<file path="src/rtl/serial_adder_sequencer.sv">
// Bit-serial adder: one full-adder cell, one bit per clock, LSB first.
// Valid/ready on both sides, one operation in flight.
//
// state | meaning
// IDLE  | in_ready high, waiting for operands
// RUN   | WIDTH cycles of serial add, shifting a/b/sum
// DONE  | out_valid high, result held until out_ready
module serial_adder_sequencer #(
  parameter int WIDTH = 4,
  parameter int CW    = $clog2(WIDTH + 1)
) (
  input  logic             clk,
  input  logic             rst_n,
  input  logic             in_valid,
  output logic             in_ready,
  input  logic [WIDTH-1:0] a,
  input  logic [WIDTH-1:0] b,
  input  logic             cin,
  output logic             out_valid,
  input  logic             out_ready,
  output logic [WIDTH-1:0] s,
  output logic             cout,
  output logic             ovf
);

  typedef enum logic [1:0] {IDLE, RUN, DONE} state_e;

  localparam logic [CW-1:0] LAST_BIT = CW'(WIDTH - 1);

  state_e           state_q;
  logic [WIDTH-1:0] a_sh_q;
  logic [WIDTH-1:0] b_sh_q;
  logic [WIDTH-1:0] sum_sh_q;
  logic [WIDTH-1:0] sum_sh_d;
  logic [WIDTH-1:0] s_q;
  logic [CW-1:0]    cnt_q;
  logic             carry_q;
  logic             cout_q;
  logic             ovf_q;
  logic             in_ready_q;
  logic             out_valid_q;
  logic             fa_s;
  logic             fa_c;

  always_comb begin
    fa_s     = a_sh_q[0] ^ b_sh_q[0] ^ carry_q;
    fa_c     = (a_sh_q[0] & b_sh_q[0]) | (carry_q & (a_sh_q[0] ^ b_sh_q[0]));
    sum_sh_d = {fa_s, sum_sh_q[WIDTH-1:1]};
  end

  always_ff @(posedge clk or negedge rst_n) begin
    if (!rst_n) begin
      state_q     <= IDLE;
      a_sh_q      <= '0;
      b_sh_q      <= '0;
      sum_sh_q    <= '0;
      s_q         <= '0;
      cnt_q       <= '0;
      carry_q     <= 1'b0;
      cout_q      <= 1'b0;
      ovf_q       <= 1'b0;
      in_ready_q  <= 1'b1;
      out_valid_q <= 1'b0;
    end else begin
      case (state_q)
        IDLE: begin
          if (in_valid) begin
            a_sh_q     <= a;
            b_sh_q     <= b;
            carry_q    <= cin;
            cnt_q      <= '0;
            in_ready_q <= 1'b0;
            state_q    <= RUN;
          end
        end
        RUN: begin
          a_sh_q   <= {1'b0, a_sh_q[WIDTH-1:1]};
          b_sh_q   <= {1'b0, b_sh_q[WIDTH-1:1]};
          sum_sh_q <= sum_sh_d;
          carry_q  <= fa_c;
          cnt_q    <= cnt_q + CW'(1);
          if (cnt_q == LAST_BIT) begin
            // carry_q here is still the carry into the MSB
            s_q         <= sum_sh_d;
            cout_q      <= fa_c;
            ovf_q       <= carry_q ^ fa_c;
            out_valid_q <= 1'b1;
            state_q     <= DONE;
          end
        end
        DONE: begin
          if (out_ready) begin
            out_valid_q <= 1'b0;
            in_ready_q  <= 1'b1;
            state_q     <= IDLE;
          end
        end
        default: begin
          out_valid_q <= 1'b0;
          in_ready_q  <= 1'b1;
          state_q     <= IDLE;
        end
      endcase
    end
  end

  assign in_ready  = in_ready_q;
  assign out_valid = out_valid_q;
  assign s         = s_q;
  assign cout      = cout_q;
  assign ovf       = ovf_q;

endmodule

</file>
<file path="config.mk">
export PLATFORM = ihp-sg13g2
export DESIGN_NAME = serial_adder_sequencer
export DESIGN_NICKNAME = d
export VERILOG_FILES = /design/src/rtl/serial_adder_sequencer.sv
export SDC_FILE = /design/constraint.sdc
export NUM_CORES = 1
export LEC_CHECK = 0
export BUFFER_PORTS_ARGS = -buffer_cell sg13g2_buf_2
export CORE_MARGIN = 22
export CORE_UTILIZATION = 55
export DETAILED_ROUTE_END_ITERATION = 6
export GPL_TIMING_DRIVEN = 0
export HOLD_SLACK_MARGIN = 0.15
export PLACE_DENSITY = 0.85
export SETUP_SLACK_MARGIN = 0.02
export SYNTH_ARGS = -nofsm -noshare
export SYNTH_HDL_FRONTEND = slang
export SYNTH_SLANG_ARGS = --single-unit
</file>
<file path="constraint.sdc">
create_clock -name clk -period 1.06 [get_ports clk]
set_input_delay 0.318 -clock clk [delete_from_list [all_inputs] [get_ports clk]]
set_output_delay 0.318 -clock clk [all_outputs]
set_load 0.01 [all_outputs]
</file>
==> flow_summary.ini, run 1 <==
[run_status]
status = complete, no violations

[logic_synthesis]
yosys_warnings = 1
synth_area_um2 = 2140
synth_nets = 124
synth_seq_cells = 25
synth_cell_types = 24
yosysSeqAreaShare_pct = 57.3
synthCells = 111
avgSynthCellArea_um2 = 19.3

[floorplanning]
die_area_um2 = 11300
ios = 21
die_h_um = 106
core_um2 = 3740
start_util_pct = 57.1
placementRows = 16
fp.dieW_um = 106
taps = 0

[critical_path]
cp_cell_sequence = buf_8 > buf_4 > nor2_2 > buf_4 > or2_1 > a221oi_1
crit_family = buffers and inverters
critical_path_buf_inv_count = 3
path_class = reg -> reg
end_kind = flip-flop
cpPeakStageDelay_ns = 0.21
crit_arrival_ns = 1.04
crit_slowest_cell = dfrbpq_2
crit_top_cell = buf_4
worstSetupStartpointType = flip-flop
critPathMaxFanout = 8
critical_path_required_ns = 1.13

[route]
finalWirelength_um = 3910
postRouteAntennaNets = 0
vias = 971
drc = 0
vias_per_cell = 6.35
firstDrtPassIters = 4
post_drt_wl_per_cell_um = 25.5
drtIter0Drc = 54

[cts]
clkTransAtPathRegs_ns = 0.08
cts_buffers = 5
h-tree-depth = 2
clock_latency_ns = 0.22
cts_tree = done
clkSinkCount = 25
clock_path_buffers = 2
root_buffer = buf_2

[timing]
hold_viol = 0
period_minus_slack_ns = 0.973
slew_violations = 0
drv_fanout = 0
fin_crit_sh_pct = 91.8
finalClockSkew_ns = 0.0113
max_freq_ghz = 1.03
setup_viol = 0
tightest_slew_ns = 0.217
grt_setup_unrepaired = no
relSlewSlack_pct = 91.3

[cells_and_area]
final_area_um2 = 2520
final_cells = 153
fillCellCount = 175
final_util_pct = 67.3
multi_input_area_um2 = 829
fin_nets = 165
drive_gt1_share_pct = 26.1
insertedDiodeCount = 0
syn_to_final_growth_pct = 17.9
ff_latch_area_um2 = 1230

[place]
place_area_um2 = 2390
dpl.cell_count = 140
gp_congestion = 0.513
io_buffers = 20
hpwlAfterDp_um = 2940

[global_routing]
grt_pass1_vias = 1001
grt_max_degree = 9
grt_pass1_wl_um = 6270
grt_overflow = 0
antenna_found_initial = 0
grt_use_total_pct = 5.31

[power_and_ir_drop]
power.density_nw_per_um2 = 1390
vdd_drop_max_mv = 17.6
cellLeakagePower_nw = 94.0

[hold_path]
hold_path_class = reg -> reg

[run]
drv_cap = 0
worst register-to-register path: stages, from the launching register on:
cell      delay [ns]
dfrbpq_2        0.21
buf_8           0.07
buf_4           0.11
nor2_2          0.05
buf_4           0.10
or2_1           0.14
a221oi_1        0.15
per-stage QoR:
stage / total power [mW] / hold slack [ns] / worst slack [ns] / setup TNS [ns]
finish: 3.51 / 0.305 / 0.0873 / 0
global route: 3.70 / 0.312 / 0.0123 / 0
CTS: 3.44 / 0.307 / 0.0179 / 0
detailed placement: 3.13 / 0.286 / -0.116 / -1.11
global placement: 3.05 / 0.280 / 0.0904 / 0
floorplan: 2.78 / 0.271 / 0.242 / 0
where the power goes:
group          internal (mW)  switching, mW
Sequential              1.85          0.186
Clock                  0.103          0.202
Combinational          0.632          0.530
layer usage:
metal / track usage [%] / routed length, um / part of all wire, %
Metal5: 0 / 1 / 0.026
Metal4: 0 / 74 / 1.9
Metal3: 7.80 / 1740 / 45
Metal2: 14.3 / 2090 / 53
worst paths after layout:
path	from	to	slack, ns	depth (start not counted)
setup / recovery	state_q[0]	carry_q	0.09	6
hold / removal	cout	cout	0.30	2
setup reg to reg	state_q[0]	carry_q	0.09	6
hold reg to reg	cout	cout	0.30	2
max in group asynchronous	rst_n	sum_sh_q[3]	0.10	4
min in group asynchronous	rst_n	carry_q	0.44	2
cells in the final DEF, fill, tap and decap left out:
cell / instances
a221oi_1: 1
inv_1: 10
nor2_2: 2
a21oi_1: 1
buf_4: 3
o21ai_1: 23
nand2_1: 3
nand2b_1: 1
a21o_1: 2
nand3b_1: 2
buf_1: 11
nand2b_2: 1
xnor2_1: 2
a22oi_1: 8
dfrbpq_1: 23
nor2_1: 3
buf_2: 29
and2_1: 3
mux2_1: 11
buf_8: 1
nor4_2: 1
nor2b_1: 6
dfrbpq_2: 2
or2_1: 3
or2_2: 1
cell usage after synthesis:
| cell | count | area, um2 |
|---|---|---|
| nand2_1 | 3 | 21.8 |
| and2_1 | 3 | 27.2 |
| buf_4 | 1 | 14.5 |
| buf_2 | 1 | 9.07 |
| nand2b_1 | 1 | 9.07 |
| nand2b_2 | 1 | 14.5 |
| nand3b_1 | 2 | 25.4 |
| nor4_1 | 1 | 10.9 |
| buf_1 | 2 | 14.5 |
| a221oi_1 | 1 | 14.5 |
| mux2_1 | 11 | 200 |
| a22oi_1 | 8 | 86.8 |
| buf_8 | 1 | 23.6 |
| or2_1 | 3 | 27.2 |
| nor2b_1 | 6 | 54.4 |
| o21ai_1 | 23 | 209 |
| nor2_2 | 1 | 10.9 |
| a21oi_1 | 1 | 9.07 |
| inv_1 | 7 | 38.1 |
| xnor2_1 | 2 | 29.0 |
| dfrbpq_1 | 25 | 1220 |
| a21o_1 | 2 | 25.4 |
| nor2_1 | 4 | 29.0 |
| or2_2 | 1 | 10.9 |
logic make-up (layout without fill, tap and decap cells):
kind of cell / after synthesis / in the layout / synth area share, %
muxes: 11 / 11 / 9.33
DFF: 25 / 25 / 57.3
buffers and inverters: 12 / 54 / 4.67
and+or+nand+nor: 26 / 26 / 11.3
xor gates and xnor gates: 2 / 2 / 1.36
AOI/OAI and AO/OA: 35 / 35 / 16.1
area by class of cell:
type,instances,area share (%)
buffer,5,2.45
clock buffer,5,1.80
clock inverter,3,0.647
inverter,7,1.51
multi-input combinational,74,32.9
sequential,25,48.7
timing repair buffer,34,12.0
sequential cells by signal, indices dropped and copies added, names as in the netlist:
name,cells
sum_sh_q,3
carry_q,1
s,4
ovf,1
a_sh_q,4
cnt_q,3
b_sh_q,4
in_ready,1
cout,1
state_q,2
out_valid,1
timing repair:
action | 4_1_cts | 5_1_grt
pin swaps | 0 | 2
hold buffers | 0 | 0
setup buffers | 0 | 5
hold endpoints to repair | 0 | 0
endpoints found under the setup margin | 15 | 14
gates resized for setup | 4 | 7
Power figures use the tool's default switching activity.
==> run 2, diff against run 1 <==
BUFFER_PORTS_ARGS = unset   (was -buffer_cell sg13g2_buf_2)
DONT_BUFFER_PORTS = 1   (was unset)
PLACE_DENSITY = 0.79   (was 0.85)
==> run 2 against run 1 <==
- first-iteration DRC count is 52% lower
- final area is 9.0% lower
- via count is 17% lower
- sequential cell count stayed put
- die area stayed put
- core utilization is 6.1 points lower
==> flow_summary.ini, run 2 (synthesized netlist as in run 1, its figures left out) <==
[place]
io_buffers = 0
gp_congestion = 0.514
pre_cts_ws_ns = -0.0285
dpl.cell_count = 116
place_area_um2 = 2180
hpwlAfterDp_um = 2560

[route]
firstDrtPassIters = 3
postRouteAntennaNets = 0
vias = 810
post_drt_wl_per_cell_um = 26.9
drtIter0Drc = 26
finalWirelength_um = 3390
drc = 0
vias_per_cell = 6.43

[cells_and_area]
drive_gt1_share_pct = 15.9
final_util_pct = 61.3
final_cells = 126
syn_to_final_growth_pct = 7.29
fin_nets = 138
fillCellCount = 195
insertedDiodeCount = 0
final_area_um2 = 2300
final_common_cell = dfrbpq_1
final_cell_mix = dfrbpq_1, o21ai_1, mux2_1, inv_1, buf_2

[cts]
cts_tree = done
cts_buffers = 5
clock_latency_ns = 0.20
clkSinkCount = 25
root_buffer = buf_2
clkTransAtPathRegs_ns = 0.08
clock_path_buffers = 2
h-tree-depth = 2
postCtsHoldBufs = 0

[timing]
fin_crit_sh_pct = 91.7
tns_ns = 0
setup_viol = 0
period_minus_slack_ns = 0.972
hold_viol = 0
fin_ws_ns = 0.0879
relSlewSlack_pct = 94.7
finalClockSkew_ns = 0.0130
max_freq_ghz = 1.03
grt_setup_unrepaired = no
slew_violations = 0
hold-worst-slack_ns = 0.207
tightest_slew_ns = 0.132
drv_fanout = 0

[floorplanning]
ios = 21
taps = 0
core_um2 = 3740
die_h_um = 106
start_util_pct = 57.1
placementRows = 16
die_area_um2 = 11300
fp.dieW_um = 106

[global_routing]
grt_overflow = 0
grt_pass1_wl_um = 5620
antenna_found_initial = 0
grt_pass1_vias = 879
grt_max_degree = 26
grt_use_total_pct = 4.72

[critical_path]
crit_arrival_ns = 1.06
critPathMaxFanout = 8
crit_family = buffers and inverters
path_class = reg -> reg
crit_slowest_cell = dfrbpq_2
cpPeakStageDelay_ns = 0.23
critical_path_required_ns = 1.14
cp_cell_sequence = buf_1 > buf_2 > buf_2 > buf_2 > o21ai_1 > o21ai_1
worstSetupStartpointType = flip-flop
end_kind = flip-flop
critical_path_buf_inv_count = 4
crit_top_cell = buf_2

[run_status]
status = complete, no violations

[run]
drv_cap = 0

[power_and_ir_drop]
cellLeakagePower_nw = 102
power.density_nw_per_um2 = 1450
p_total_mw = 3.33
vdd_drop_max_mv = 7.55

[hold_path]
hold_path_class = in -> async
==> run 2: cell types whose count changed in the layout (fill, tap and decap cells not counted), sizes merged <==
cell	before	now
buf	44	17
==> run 2: layout make-up <==
class / instances / area [um2] / share of cell area, %
multi-input combinational: 74 / 829 / 36.1
timing repair buffer: 7 / 78.0 / 3.40
sequential: 25 / 1230 / 53.4
inverter: 7 / 38.1 / 1.66
clock inverter: 3 / 16.3 / 0.711
clock buffer: 5 / 45.4 / 1.98
buffer: 5 / 61.7 / 2.69
==> run 2: worst paths after layout <==
path / slack, ns / end / start / cells after the start
max in group asynchronous: 0.82 / sum_sh_q[3] / rst_n / 0
hold reg to reg: 0.31 / a_sh_q[1] / a_sh_q[1] / 2
min in group clk: 0.25 / carry_q / cin / 2
hold / removal: 0.21 / state_q[1] / rst_n / 0
setup / recovery: 0.09 / b_sh_q[2] / state_q[1] / 6
setup reg to reg: 0.09 / b_sh_q[2] / state_q[1] / 6
==> run 2: metal layers <==
metal,track usage (%),wire [um]
Metal5,0,0
Metal2,11.3,1810
Metal4,0,2
Metal3,7.96,1580
==> run 2: where the power goes <==
group | switching, mW | internal (mW)
Combinational | 0.425 | 0.534
Sequential | 0.218 | 1.85
Clock | 0.199 | 0.104
==> run 2: repair_timing <==
item,CTS,global route
cloned,0,0
setup buffers,0,2
pin swaps,0,3
gates resized for setup,5,5
setup endpoints to repair,9,5
==> run 3, diff against run 2 <==
CORE_AREA = 22 22 85 88   (was unset)
CORE_MARGIN = unset   (was 22)
CORE_UTILIZATION = unset   (was 55)
DIE_AREA = 0 0 107 110   (was unset)
==> run 3 against run 2 <==
- core utilization fell by 4.4 points
- worst setup slack improved by 0.012 ns
- routed wire length grew 6.0%
- sequential cell count unchanged
- register-to-register slack hardly changed
- non-clock buffer count rose by 3
- clock skew shrank 0.0023 ns
- sequential share of layout area about the same
- maximum frequency is 1.3% higher
- power is 1.0% higher
- highest routed layer unchanged
- die area increased by 4.0%
- via count grew 2.2%
==> flow_summary.ini, run 3 (synthesized netlist as in run 1, its figures left out) <==
[cells_and_area]
final_cells = 129
fillCellCount = 216
syn_to_final_growth_pct = 7.55
ff_latch_area_um2 = 1230
final_area_um2 = 2300
drive_gt1_share_pct = 14.7
fin_nets = 141
multi_input_area_um2 = 818
final_cell_mix = o21ai_1, dfrbpq_1, mux2_1, inv_1, buf_2
insertedDiodeCount = 0

[global_routing]
grt_max_degree = 26
grt_pass1_wl_um = 5640
antenna_found_initial = 0
grt_pass1_vias = 867
grt_overflow = 0
grt_use_total_pct = 4.52

[critical_path]
worstSetupStartpointType = flip-flop
crit_slowest_cell = dfrbpq_2
path_class = reg -> reg
crit_arrival_ns = 1.03
crit_start = state_q[0]
rrSetupSlack_ns = 0.1
crit-reg2reg-launch = state_q[0]
critPathCapture = carry_q
rr_worst_depth = 6
end_kind = flip-flop
critical_path_required_ns = 1.13
reg2reg_to = carry_q
crit_top_cell = buf_4
cpPeakStageDelay_ns = 0.21
critPathMaxFanout = 8
cp_cell_sequence = buf_8 > buf_4 > nor2_2 > buf_4 > or2_1 > a221oi_1

[timing]
drv_fanout = 0
finalClockSkew_ns = 0.0107
tightest_slew_ns = 0.144
slew_violations = 0
period_minus_slack_ns = 0.960
hold_viol = 0
max_freq_ghz = 1.04
grt_setup_unrepaired = no
fin_crit_sh_pct = 90.6
relSlewSlack_pct = 94.2
setup_viol = 0

[cts]
postCtsHoldBufs = 0
root_buffer = buf_2
clock_latency_ns = 0.21
clkSinkCount = 25
cts_tree = done
h-tree-depth = 2
cts_buffers = 5
clock_path_buffers = 2
clkTransAtPathRegs_ns = 0.08

[power_and_ir_drop]
power.density_nw_per_um2 = 1460
cellLeakagePower_nw = 121
vdd_drop_max_mv = 6.10
p_total_mw = 3.37

[route]
drtIter0Drc = 56
finalWirelength_um = 3600
drt-metal2-wl_um = 2010
wl_metal3_um = 1580
drc = 0
firstDrtPassIters = 4
postRouteAntennaNets = 0
post_drt_wl_per_cell_um = 27.9
vias = 828
vias_per_cell = 6.42
route.metal4.wl_um = 11

[place]
hpwlAfterDp_um = 2630
place_area_um2 = 2180
io_buffers = 0
gp_congestion = 0.503
dpl.cell_count = 116

[floorplanning]
die_area_um2 = 11800
fp.dieW_um = 107
placementRows = 17
taps = 0
die_h_um = 110
ios = 21
start_util_pct = 52.9
core_um2 = 4040

[hold_path]
hold_path_class = in -> async

[run]
drv_cap = 0

[run_status]
status = complete, no violations
## run 3: changes by cell type in the layout (fill, tap and decap cells not counted)
cell | previous run | this run
buf_1 | 3 | 7
buf_4 | 4 | 3
dfrbpq_1 | 24 | 23
dfrbpq_2 | 1 | 2
nor4_1 | 0 | 1
nor4_2 | 1 | 0
## run 3: area by class of cell
| cell class | count | share of cell area (%) |
|---|---|---|
| Clock inverter | 3 | 0.710 |
| Buffer | 5 | 2.68 |
| Clock buffer | 5 | 1.97 |
| Inverter | 7 | 1.66 |
| Timing Repair Buffer | 10 | 4.02 |
| Multi-Input combinational cell | 74 | 35.6 |
| Sequential cell | 25 | 53.4 |
## run 3: where the power goes
group	internal, mW	switching, mW
sequential	1.86	0.223
clock	0.103	0.199
combinational	0.542	0.443
## run 3: worst min-delay path by stage
stage                    from   endpoint  cells after the start
finish                  rst_n  a_sh_q[3]                      0
floorplan           a_sh_q[1]  a_sh_q[1]                      2
global placement    b_sh_q[1]  b_sh_q[1]                      2
CTS                     rst_n  a_sh_q[3]                      0
global route            rst_n  a_sh_q[3]                      0
detailed placement  b_sh_q[1]  b_sh_q[1]                      2
## run 3: through the flow
step | worst slack, ns | setup TNS (ns) | utilization (%) | hold WS [ns]
3_3_place_gp | 0.0796 | 0 | 52.9 | 0.281
4_1_cts | 0.00499 | 0 | 55.6 | 0.208
3_5_place_dp | -0.0842 | -0.264 | 53.8 | 0.287
5_1_grt | 0.0328 | 0 | 56.9 | 0.180
2_1_floorplan | 0.242 | 0 | - | 0.271
6_report | 0.0999 | 0 | 56.9 | 0.198
## run 3: timing repair
action | CTS | global route
endpoints found under the setup margin | 17 | 15
gates resized for setup | 4 | 6
pin swaps | 0 | 1
endpoints found under the hold margin | 0 | 0
setup buffers | 0 | 5
## run 3: critical path, delay by kind of cell (launching register included)
| family | cells | cell delay [ns] |
|---|---|---|
| flip-flops | 1 | 0.21 |
| buffers and inverters | 3 | 0.27 |
| AO/OA/AOI/OAI | 1 | 0.16 |
| AND/OR/NAND/NOR | 2 | 0.18 |
## run 3: routing by layer
layer   up-vias  global-route usage, %  part of all wire [%]
Metal3        4                   6.75                    44
Metal1      440                      -                     -
Metal2      384                   11.9                    56
Metal5        -                      0                     0
Metal4        0                      0                  0.31
